<file path="config.mk">
export PLATFORM = ihp-sg13g2
export DESIGN_NAME = ctrl_clk_meter
export DESIGN_NICKNAME = d
export VERILOG_FILES = /design/src/rtl/ctrl_clk_pkg.sv /design/src/rtl/sync_edge.sv /design/src/rtl/ctrl_clk_meter.sv
export SDC_FILE = /design/constraint.sdc
export NUM_CORES = 1
export LEC_CHECK = 0
export BUFFER_PORTS_ARGS = -buffer_cell sg13g2_buf_2
export CAP_MARGIN = 20
export CORE_MARGIN = 35
export CORE_UTILIZATION = 55
export CTS_CLUSTER_SIZE = 8
export DETAILED_ROUTE_END_ITERATION = 12
export PLACE_DENSITY = 0.85
export SETUP_SLACK_MARGIN = 0.4
export SYNTH_ARGS = -nofsm -noshare
export SYNTH_HDL_FRONTEND = slang
export SYNTH_HIERARCHICAL = 1
export SYNTH_SLANG_ARGS = --single-unit
</file>
<file path="constraint.sdc">
create_clock -name clk -period 1.8 [get_ports clk]
set_input_delay 0.36 -clock clk [delete_from_list [all_inputs] [get_ports clk]]
set_output_delay 0.36 -clock clk [all_outputs]
set_load 0.1 [all_outputs]
</file>
<file path="src/rtl/ctrl_clk_pkg.sv">
// ctrl_clk_pkg: lock FSM states and default rates shared by the control-clock divider and meter.
package ctrl_clk_pkg;
   typedef enum logic [1:0] {UNLOCK, ACQ, LOCKED} state_t;
   localparam int DEF_CNT_W        = 12;
   localparam int DEF_NOMINAL_HALF = 501;
   localparam int DEF_TOL          = 4;
   localparam int DEF_LOCK_CNT     = 4;
   localparam int DEF_TIMEOUT      = 1503;
endpackage

</file>
<file path="src/rtl/sync_edge.sv">
// sync_edge: two-flop synchroniser for an asynchronous input, plus edge detection against a delayed copy.
module sync_edge (
   input  logic clk,
   input  logic rst,
   input  logic i_async,
   output logic o_level,
   output logic o_rise,
   output logic o_fall
);
   logic r_s1, r_s2, r_prev;
   always_ff @(posedge clk) begin
      if (rst) {r_s1, r_s2, r_prev} <= '0;
      else     {r_s1, r_s2, r_prev} <= {i_async, r_s1, r_s2};
   end
   assign o_level = r_s2;
   assign o_rise  = r_s2 & ~r_prev;
   assign o_fall  = ~r_s2 & r_prev;
endmodule

</file>
<file path="src/rtl/ctrl_clk_meter.sv">
// ctrl_clk_meter: measures control-clock half-periods in clk cycles and tracks lock/timeout.
module ctrl_clk_meter
   import ctrl_clk_pkg::*;
#(
   parameter int CNT_W        = DEF_CNT_W,
   parameter int NOMINAL_HALF = DEF_NOMINAL_HALF,
   parameter int TOL          = DEF_TOL,
   parameter int LOCK_CNT     = DEF_LOCK_CNT,
   parameter int TIMEOUT      = DEF_TIMEOUT
) (
   input  logic             clk,
   input  logic             rst,
   input  logic             ctrl_clk_in,
   output logic             rise_pulse,
   output logic             fall_pulse,
   output logic [CNT_W-1:0] half_period,
   output logic             period_valid,
   output logic             locked,
   output logic             timeout,
   output logic [7:0]       err_cnt
);
   localparam int GOOD_W = $clog2(LOCK_CNT + 1);
   localparam logic [CNT_W:0]   MEAS_LO = (CNT_W+1)'(NOMINAL_HALF - TOL);
   localparam logic [CNT_W:0]   MEAS_HI = (CNT_W+1)'(NOMINAL_HALF + TOL);
   localparam logic [CNT_W-1:0] TMO     = CNT_W'(TIMEOUT);

   logic              w_level, w_rise, w_fall, w_edge, w_match, w_tmo, w_err_inc;
   logic [CNT_W:0]    w_meas;
   logic [GOOD_W-1:0] w_good_inc, w_good_nxt;
   state_t            w_state_nxt;
   logic [CNT_W-1:0]  r_cnt;
   logic [GOOD_W-1:0] r_good;
   logic              r_have;
   state_t            r_state;

   sync_edge u_sync (
      .clk     (clk),
      .rst     (rst),
      .i_async (ctrl_clk_in),
      .o_level (w_level),
      .o_rise  (w_rise),
      .o_fall  (w_fall)
   );

   assign w_edge     = w_rise | w_fall;
   assign w_meas     = {1'b0, r_cnt} + {{CNT_W{1'b0}}, 1'b1};
   assign w_match    = (w_meas >= MEAS_LO) && (w_meas <= MEAS_HI);
   assign w_tmo      = !w_edge && (r_cnt == TMO);
   assign w_good_inc = r_good + 1'b1;

   always_comb begin
      w_state_nxt = r_state;
      w_good_nxt  = r_good;
      w_err_inc   = 1'b0;
      if (w_tmo) begin
         w_state_nxt = UNLOCK;
         w_good_nxt  = '0;
      end else if (w_edge) begin
         case (r_state)
            UNLOCK: begin
               w_state_nxt = ACQ;
               w_good_nxt  = '0;
            end
            ACQ: begin
               w_good_nxt  = w_match ? w_good_inc : '0;
               w_state_nxt = (w_match && w_good_inc == GOOD_W'(LOCK_CNT)) ? LOCKED : ACQ;
            end
            LOCKED: begin
               w_state_nxt = w_match ? LOCKED : ACQ;
               w_good_nxt  = w_match ? r_good : '0;
               w_err_inc   = !w_match;
            end
            default: w_state_nxt = UNLOCK;
         endcase
      end
   end

   always_ff @(posedge clk) begin
      if (rst) begin
         r_state <= UNLOCK;
         r_good  <= '0;
      end else begin
         r_state <= w_state_nxt;
         r_good  <= w_good_nxt;
      end
   end

   // r_have marks that a previous edge exists, so the next edge yields a real interval
   always_ff @(posedge clk) begin
      if (rst) begin
         rise_pulse   <= 1'b0;
         fall_pulse   <= 1'b0;
         half_period  <= '0;
         period_valid <= 1'b0;
         locked       <= 1'b0;
         timeout      <= 1'b0;
         err_cnt      <= '0;
         r_cnt        <= '0;
         r_have       <= 1'b0;
      end else begin
         rise_pulse <= w_edge & w_level;
         fall_pulse <= w_edge & ~w_level;
         timeout    <= w_tmo;
         locked     <= r_state == LOCKED;
         r_cnt      <= w_edge ? '0 : ((&r_cnt) ? r_cnt : r_cnt + 1'b1);
         if (w_edge) r_have <= 1'b1;
         if (w_edge && r_have) begin
            half_period  <= w_meas[CNT_W-1:0];
            period_valid <= 1'b1;
         end
         if (w_tmo) begin
            r_have       <= 1'b0;
            period_valid <= 1'b0;
         end
         if (w_err_inc && err_cnt != 8'hFF) err_cnt <= err_cnt + 8'd1;
      end
   end
endmodule
</file>
==> impl_metrics.toml, run 1 <==
[final_layout]
finalInstanceArea_sq_um = 4880
utilization = 0.683
layout-drive-gt1-share = 0.170
area_growth_pct = 20.1
fin_nets = 339
antenna_cells = 0

[sta]
relSlewSlack = 0.882
slew_viol_final = 0
period_minus_slack_ns = 1.33
worstMarginPinSlew_ns = 0.296
drv_fanout = 0
max_clock_freq_mhz = 754
final-setup-viol-count = 0
fin_crit_sh = 0.737
hold_violations = 0
tns_ns = 0
clock_skew_ns = 0.00719
rsz0062_at_grt = "false"

[setup_path]
crit_fanout = 5
crit_type = "reg -> reg"
startpoint = "r_cnt[3]$_SDFFE_PP0N_"
worstReg2RegStart = "r_cnt[3]$_SDFFE_PP0N_"
reg2regPathDepth = 7
reg2reg_slack_ns = 0.47
cp-start-kind = "flip-flop"
end_kind = "flip-flop"
arrival_ns = 1.43
required_ns = 1.91
crit_end = "err_cnt[5]$_SDFFE_PP0P_"
r2r-end = "err_cnt[5]$_SDFFE_PP0P_"

[clock_tree]
cts_buffers = 9
htreeDepth = 3
cts_tree = "done"
cts_sinks = 46
clock_path_buffers = 2
clockRootBuffer = "buf_4"
path_clk_slew_ns = 0.04
insertion_delay_ns = 0.23

[power_and_ir_drop]
leakage_nw = 158
p_int_w = 0.00160
p_sw_w = 0.000270
seqPwrFrac = 0.749
powerDensity_nw_per_um2 = 384
combinationalPowerShare = 0.038
p_sw_frac = 0.144
ir_drop_mv = 3.85
power.share.clock = 0.212

[run]
maxCapViolations = 0

[synth]
synth_area_per_cell_sq_um = 16.9
synth.area.mux_share = 0.00446
syn_area_sq_um = 4060
yosys.area_share.simple = 0.240
synth_compound_area_frac = 0.131
yosysUniqueCellTypes = 32
synthFlopType = "dfrbpq_1"
synth_comb_area_leader = "simple AND/OR/NAND/NOR gates"
synth_cells = 241
synth_seq_cells = 46
synth-xor-area-share = 0.0357
seq_area_frac_synth = 0.554
yosys_warnings = 4

[drt]
drc = 0
dr_wl_metal4_um = 214
postRouteAntennaNets = 0
highest_layer = "Metal5"
viasPerCell = 5.55
via_count = 1864
wl_metal2_um = 3790
wl_metal3_um = 2960
first_pass_iters = 4
drt-wirelength-per-cell_um = 20.7
first_iter_violations = 87
drt-total-wl_um = 6970

[floorplanning]
rows = 22
die_x_um = 156
taps = 0
core_sq_um = 7150
dieArea_sq_um = 24300
die_h_um = 156
io_pins = 28
start_util = 0.569

[hold_path]
hold_class = "reg -> reg"

[placed_design]
dp_hpwl_um = 5420
place.gp.congestion = 0.486
place_area_sq_um = 4640
io_buffers = 27

[global_route]
grt_util_all_layers = 0.0395
grt_antenna_before_repair = 0
grt_first_pass_wirelength_um = 11000
grt_pass1_vias = 1821
grt_overflow = 0
grt_max_degree = 9

[status]
status = "finished, final reports clean"
## worst min path at each step
stage,endpoint,depth (start not counted),from,slack [ns]
floorplan,u_sync/o_level$_SDFF_PP0_,1,u_sync/r_s1$_SDFF_PP0_,0.24
global placement,u_sync/o_level$_SDFF_PP0_,1,u_sync/r_s1$_SDFF_PP0_,0.25
detailed placement,u_sync/o_level$_SDFF_PP0_,1,u_sync/r_s1$_SDFF_PP0_,0.25
CTS,u_sync/o_level$_SDFF_PP0_,1,u_sync/r_s1$_SDFF_PP0_,0.27
global route,u_sync/r_s1$_SDFF_PP0_,2,ctrl_clk_in,0.26
finish,u_sync/o_level$_SDFF_PP0_,1,u_sync/r_s1$_SDFF_PP0_,0.27
## worst max-delay path: stages, from the launching register on
cell      delay (ns)
dfrbpq_1        0.24
and2_1          0.12
nand4_1         0.15
a21o_2          0.21
a21oi_2         0.12
buf_2           0.13
nand3_1         0.10
mux2_1          0.15
## layout make-up
type / instances / area, sq um
fillers: 368 / 2260
multi-input cells: 174 / 1680
repair buffers: 48 / 405
clock inverters: 2 / 10.9
inverters: 11 / 59.9
tie cells: 46 / 334
flip-flops and latches: 46 / 2260
clock buffers: 9 / 131
## kinds of logic after synthesis
kind of cell,after synthesis
buffers and inverters,19
and+or+nand+nor,109
AOI/OAI and AO/OA,54
other,2
DFF,46
muxes,1
xor gates and xnor gates,10
## registers in the layout, summed over array words and instances (netlist names), 2 cells and up
name / flops
r_state: 2
r_cnt: 12
r_good: 3
half_period: 12
err_cnt: 8
## routing by layer
metal / track usage / vias up
Metal4: 0 / 2
Metal1: - / 1006
Metal5: 0 / -
Metal3: 0.0592 / 43
Metal2: 0.103 / 813
## repair_timing
item | 4_1_cts | 5_1_grt
endpoints found under the setup margin | 14 | 21
pin swaps | 2 | 6
hold endpoints to repair | 0 | 0
resized for setup | 1 | 10
hold buffers | 0 | 0
setup buffers | 5 | 5
## synth_stat cells (all sizes together) (7+ instances only)
master / instances / area (sq um)
nor2b: 9 / 92.5
a21oi: 35 / 328
nor2: 32 / 236
inv: 11 / 59.9
nand2: 19 / 138
nand3: 9 / 81.6
buf: 8 / 65.3
and2: 8 / 72.6
nor3: 8 / 72.6
nand4: 7 / 76.2
o21ai: 12 / 109
dfrbpq: 46 / 2250
## layout by cell type, fill, tap and decap left out, types with 3 or more instances in the layout
cell and count:
nand3_1 9, dfrbpq_1 40, and4_1 3, nor2b_1 6
and3_1 3, nand2_1 17, a21oi_1 33, and2_1 8
buf_4 9, o21ai_1 12, dfrbpq_2 6, a221oi_1 3
tiehi 46, nand4_1 7, buf_2 31, nor3_1 8
buf_1 17, inv_1 13, xor2_1 6, nor2b_2 3
xnor2_1 4, nand2b_1 3, nor2_1 31, or2_1 3
## through the flow
step | power (W) | hold slack, ns | setup slack, ns | std cells
floorplan | 0.00147 | 0.243 | 0.449 | 285
global placement | 0.00149 | 0.249 | 0.353 | 315
detailed placement | 0.00149 | 0.254 | 0.287 | 315
CTS | 0.00189 | 0.267 | 0.410 | 331
global route | 0.00193 | 0.258 | 0.405 | 336
finish | 0.00187 | 0.266 | 0.473 | 336
## power groups by stage
| stage | logic [W] | registers, W | clock network [W] |
|---|---|---|---|
| detailed placement | 0.0000667 | 0.00142 | 0 |
| floorplan | 0.0000401 | 0.00143 | 0 |
| CTS | 0.0000671 | 0.00140 | 0.000416 |
| global route | 0.0000795 | 0.00140 | 0.000452 |
| finish | 0.0000717 | 0.00140 | 0.000398 |
| global placement | 0.0000661 | 0.00142 | 0 |
Note: power is estimated with default switching activity, not from simulation.
==> run 2: changes to the inputs <==
==> constraint.sdc (replaced) <==
create_clock -name clk -period 1.4 [get_ports clk]
set_input_delay 0.28 -clock clk [delete_from_list [all_inputs] [get_ports clk]]
set_output_delay 0.28 -clock clk [all_outputs]
set_load 0.1 [all_outputs]
==> run 2 against run 1 <==
- global-route usage up 0.88 points
- final cell count rose by 13%
- worst setup slack got worse by 0.37 ns
- critical path depth increased by 2
- utilization grew 10 points
- worst hold slack worse by 0.059 ns
- maximum frequency grew 2.1%
- critical path type unchanged
- critical endpoint is now err_cnt[7]$_SDFFE_PP0P_
- largest power group unchanged
==> impl_metrics.toml, run 2 (same netlist as run 1, synthesis figures left out) <==
[status]
status = "finished, final reports clean"

[clock_tree]
htreeDepth = 3
cts_buffers = 9
cts_tree = "done"
path_clk_slew_ns = 0.05
cts_sinks = 46
ctsHoldBuffers = 0
clockRootBuffer = "buf_4"
clock_path_buffers = 2
insertion_delay_ns = 0.23

[run]
maxCapViolations = 0

[final_layout]
nFillCells = 266
mostFrequentLayoutCells = "buf_1 (49), tiehi (46), dfrbpq_1 (30)"
layout-drive-gt1-share = 0.313
finalInstanceArea_sq_um = 5610
utilization = 0.785
reg_top3 = "half_period x12, r_cnt x12, err_cnt x8"
mostFrequentLayoutCell = "buf_1"
area_growth_pct = 38.1
antenna_cells = 0
fin_nets = 378

[floorplanning]
core_sq_um = 7150
die_h_um = 156
start_util = 0.569
io_pins = 28
dieArea_sq_um = 24300
die_x_um = 156
rows = 22
taps = 0

[hold_path]
hold_class = "in -> reg"
worstHoldEndpoint = "u_sync/r_s1$_SDFF_PP0_"
holdPathStages = 2
worstHoldStart = "ctrl_clk_in"

[placed_design]
place.gp.congestion = 0.489
io_buffers = 27
place_ws_ns = 0.0446
dp_hpwl_um = 5700
place_area_sq_um = 4720

[global_route]
grt_first_pass_wirelength_um = 13200
grt_antenna_before_repair = 0
grt_util_all_layers = 0.0483
grt_overflow = 0
grt_pass1_vias = 2017
grt_max_degree = 9

[sta]
drv_fanout = 0
relSlewSlack = 0.910
setup_ws_ns = 0.101
fin_crit_sh = 0.928
max_clock_freq_mhz = 770
clock_skew_ns = 0.00798
rsz0062_at_grt = "true"
holdWs_ns = 0.207
period_minus_slack_ns = 1.30
final-setup-viol-count = 0
tns_ns = 0
hold_violations = 0
worstMarginPinSlew_ns = 0.225
slew_viol_final = 0

[power_and_ir_drop]
powerDensity_nw_per_um2 = 449
leakage_nw = 137
ir_drop_mv = 3.16

[setup_path]
end_kind = "flip-flop"
reg2reg_slack_ns = 0.10
required_ns = 1.52
crit_type = "reg -> reg"
crit_fanout = 5
reg2regPathDepth = 9
r2r-end = "err_cnt[7]$_SDFFE_PP0P_"
worstReg2RegStart = "r_cnt[2]$_SDFFE_PP0N_"
cp-start-kind = "flip-flop"
arrival_ns = 1.42

[drt]
first_pass_iters = 5
drt-total-wl_um = 9560
drt-wirelength-per-cell_um = 25.2
first_iter_violations = 272
viasPerCell = 5.83
drc = 0
postRouteAntennaNets = 0
via_count = 2216
==> run 2: changes by cell type in the layout (fill, tap and decap cells not counted), sizes merged <==
cell	change
buf	+44
==> run 2: worst max-delay path by stage <==
stage	end	cells past startpoint	start	slack (ns)
detailed placement	err_cnt[3]$_SDFFE_PP0P_	7	r_cnt[0]$_SDFFE_PP0N_	0.04
global placement	err_cnt[2]$_SDFFE_PP0P_	6	r_cnt[0]$_SDFFE_PP0N_	0.14
global route	r_cnt[4]$_SDFFE_PP0N_	7	r_cnt[2]$_SDFFE_PP0N_	0.03
floorplan	err_cnt[5]$_SDFFE_PP0P_	6	r_cnt[0]$_SDFFE_PP0N_	0.18
finish	err_cnt[7]$_SDFFE_PP0P_	9	r_cnt[2]$_SDFFE_PP0N_	0.10
CTS	err_cnt[1]$_SDFFE_PP0P_	8	r_cnt[0]$_SDFFE_PP0N_	0.14
==> run 2: routing by layer <==
layer	share of wire	wire length, um	track usage
Metal5	0	0	0
Metal4	0.085	817	0
Metal3	0.37	3570	0.0674
Metal2	0.54	5170	0.133
==> run 2: critical path: stages (launching register included) <==
cell and delay [ns]:
dfrbpq_2 0.23, nand3_1 0.16, nor4_2 0.11, buf_2 0.14, a21o_2 0.13, a21oi_2 0.10, buf_2 0.12, buf_2 0.09
a21oi_2 0.07, nor2_2 0.04
==> run 2: through the flow <==
stage / total power [W] / instances
6_report: 0.00252 / 380
5_1_grt: 0.00259 / 380
4_1_cts: 0.00251 / 364
3_5_place_dp: 0.00192 / 323
3_3_place_gp: 0.00192 / 323
2_1_floorplan: 0.00190 / 285
==> run 2: timing repair <==
action,4_1_cts,5_1_grt
setup buffers,25,16
pin swaps,22,17
gates resized for setup,60,21
setup endpoints to repair,42,47
==> run 2: area by class of cell <==
class,count,area [sq um],area share
flip-flops and latches,46,2280,0.407
multi-input cells,174,1870,0.333
repair buffers,87,889,0.158
tie cells,46,334,0.0595
clock buffers,14,167,0.0297
inverters,11,59.9,0.0107
clock inverters,2,10.9,0.00194
==> run 2: where the power goes <==
part / internal [W] / switching [W]
logic: 0.0000430 / 0.0000869
clock network: 0.000281 / 0.000305
registers: 0.00180 / 0.00000972
==> run 3: changes to the inputs <==
--- a/config.mk
+++ b/config.mk
@@ -5,14 +5,16 @@
 export SDC_FILE = /design/constraint.sdc
 export NUM_CORES = 1
 export LEC_CHECK = 0
-export BUFFER_PORTS_ARGS = -buffer_cell sg13g2_buf_2
+export BUFFER_PORTS_ARGS = -buffer_cell sg13g2_buf_4
 export CAP_MARGIN = 20
 export CORE_MARGIN = 35
 export CORE_UTILIZATION = 55
+export CTS_BUF_LIST = sg13g2_buf_4
 export CTS_CLUSTER_SIZE = 8
 export DETAILED_ROUTE_END_ITERATION = 12
 export PLACE_DENSITY = 0.85
 export SETUP_SLACK_MARGIN = 0.4
+export SKIP_LAST_GASP = 1
 export SYNTH_ARGS = -nofsm -noshare
 export SYNTH_HDL_FRONTEND = slang
 export SYNTH_HIERARCHICAL = 1
==> run 3 against run 2 <==
- critical path depth grew 4
- maximum frequency shrank 3.6%
- global-route usage grew 0.12 points
- largest cell class unchanged
==> impl_metrics.toml, run 3 (same netlist as run 1, synthesis figures left out) <==
[setup_path]
critPathSlowestCell = "dfrbpq_2"
required_ns = 1.51
crit_top_cell = "buf_1"
cp-start-kind = "flip-flop"
crit_fanout = 4
end_kind = "flip-flop"
crit_type = "reg -> reg"
crit_chain = "nand3_1 > buf_1 > buf_1 > buf_1 > buf_1 > buf_1 > buf_1 > buf_1 > buf_1 > xor2_1 > nor2_1 > a21oi_1 > nor2_1"
arrival_ns = 1.46
cp_slowest_stage_delay_ns = 0.21
reg2regPathDepth = 13

[clock_tree]
cts_buffers = 9
clockRootBuffer = "buf_4"
path_clk_slew_ns = 0.05
cts_tree = "done"
cts_sinks = 46
clock_path_buffers = 2
insertion_delay_ns = 0.23
ctsHoldBuffers = 0
htreeDepth = 3

[final_layout]
reg_top3 = "half_period x12, r_cnt x12, err_cnt x8"
layout-drive-gt1-share = 0.284
stdcell_count = 401
mostFrequentLayoutCells = "buf_1 (55), tiehi (46), buf_4 (38)"
mostFrequentLayoutCell = "buf_1"
multi_input_area_sq_um = 1820
area_growth_pct = 41.6
nFillCells = 262
fin_nets = 399
regArea_sq_um = 2280
antenna_cells = 0

[power_and_ir_drop]
finalPower_w = 0.00248
power.share.clock = 0.223
p_sw_frac = 0.157
seqPwrFrac = 0.729
ir_drop_mv = 5.60
p_sw_w = 0.000390
leakage_nw = 129
powerDensity_nw_per_um2 = 430
combinationalPowerShare = 0.048
p_int_w = 0.00209

[floorplanning]
dieArea_sq_um = 24300
start_util = 0.569
io_pins = 28
die_h_um = 156
taps = 0
die_x_um = 156
core_sq_um = 7150
rows = 22

[sta]
fin_crit_sh = 0.962
max_clock_freq_mhz = 742
final-setup-viol-count = 0
clock_skew_ns = 0.00641
hold_violations = 0
slew_viol_final = 0
drv_fanout = 0
worstMarginPinSlew_ns = 0.189
period_minus_slack_ns = 1.35
rsz0062_at_grt = "true"
relSlewSlack = 0.925

[global_route]
grt_util_all_layers = 0.0495
grt_overflow = 0
grt_first_pass_wirelength_um = 13700
grt_max_degree = 9
grt_pass1_vias = 2141
grt_antenna_before_repair = 0

[hold_path]
holdPathStages = 2
hold_class = "in -> reg"

[placed_design]
place.gp.congestion = 0.487
dp.cells = 324
io_buffers = 27
dp_hpwl_um = 5670

[drt]
drt-wirelength-per-cell_um = 23.7
drc = 0
via_count = 2334
postRouteAntennaNets = 0
drt-total-wl_um = 9490
viasPerCell = 5.82
first_pass_iters = 4
first_iter_violations = 175

[status]
status = "finished, final reports clean"

[run]
maxCapViolations = 0
## run 3: changes by cell type in the layout (fill, tap and decap cells not counted), sizes merged
| cell | previous run | this run |
|---|---|---|
| buf | 101 | 117 |
| inv | 13 | 18 |
## run 3: cell type report
cell class	count	area share
Multi-Input combinational cell	174	0.316
Tie cell	46	0.0580
Sequential cell	46	0.396
Inverter	11	0.0104
Timing Repair Buffer	108	0.190
Clock buffer	9	0.0227
Clock inverter	7	0.00662
## run 3: critical path: cells and delay by family, from the launching register on
family                 cells  cell delay, ns
AND/OR/NAND/NOR            3            0.25
buffers and inverters      8            0.62
AO/OA/AOI/OAI              1            0.04
flip-flops                 1            0.21
XOR/XNOR                   1            0.11
## run 3: through the flow
| stage | util | area (sq um) | setup slack, ns | setup TNS [ns] | hold slack (ns) |
|---|---|---|---|---|---|
| 3_5_place_dp | 0.683 | 4880 | 0.0888 | 0 | 0.258 |
| 6_report | 0.805 | 5760 | 0.0526 | 0 | 0.197 |
| 5_1_grt | 0.805 | 5760 | -0.0333 | -0.0472 | 0.175 |
| 2_1_floorplan | - | 4400 | 0.178 | 0 | 0.243 |
| 4_1_cts | 0.783 | 5600 | 0.173 | 0 | 0.187 |
| 3_3_place_gp | 0.683 | 4880 | 0.150 | 0 | 0.249 |
## run 3: final timing paths
kind,end,from,slack [ns]
setup / recovery,half_period[3]$_SDFFE_PP0P_,r_cnt[0]$_SDFFE_PP0N_,0.05
hold / removal,u_sync/r_prev$_SDFF_PP0_,rst,0.20
setup reg to reg,half_period[3]$_SDFFE_PP0P_,r_cnt[0]$_SDFFE_PP0N_,0.05
hold reg to reg,u_sync/o_level$_SDFF_PP0_,u_sync/r_s1$_SDFF_PP0_,0.27
## run 3: power by group through the flow
stage               Sequential [W]  Combinational [W]  Clock (W)
floorplan                  0.00184          0.0000524          0
global placement           0.00183          0.0000913          0
detailed placement         0.00183          0.0000919          0
CTS                        0.00180           0.000106   0.000567
global route               0.00180           0.000129   0.000614
finish                     0.00180           0.000119   0.000553
## run 3: repair_timing
item	4_1_cts	5_1_grt
pin swaps	33	24
setup buffers	49	12
setup endpoints to repair	39	40
gates resized for setup	43	16
## run 3: metal layers
metal	wire length, um	global-route usage	share of wire	vias to the layer above
Metal1	-	-	-	1134
Metal5	0	0	0	-
Metal3	3470	0.0632	0.37	144
Metal4	798	0.00239	0.084	0
Metal2	5220	0.141	0.55	1056
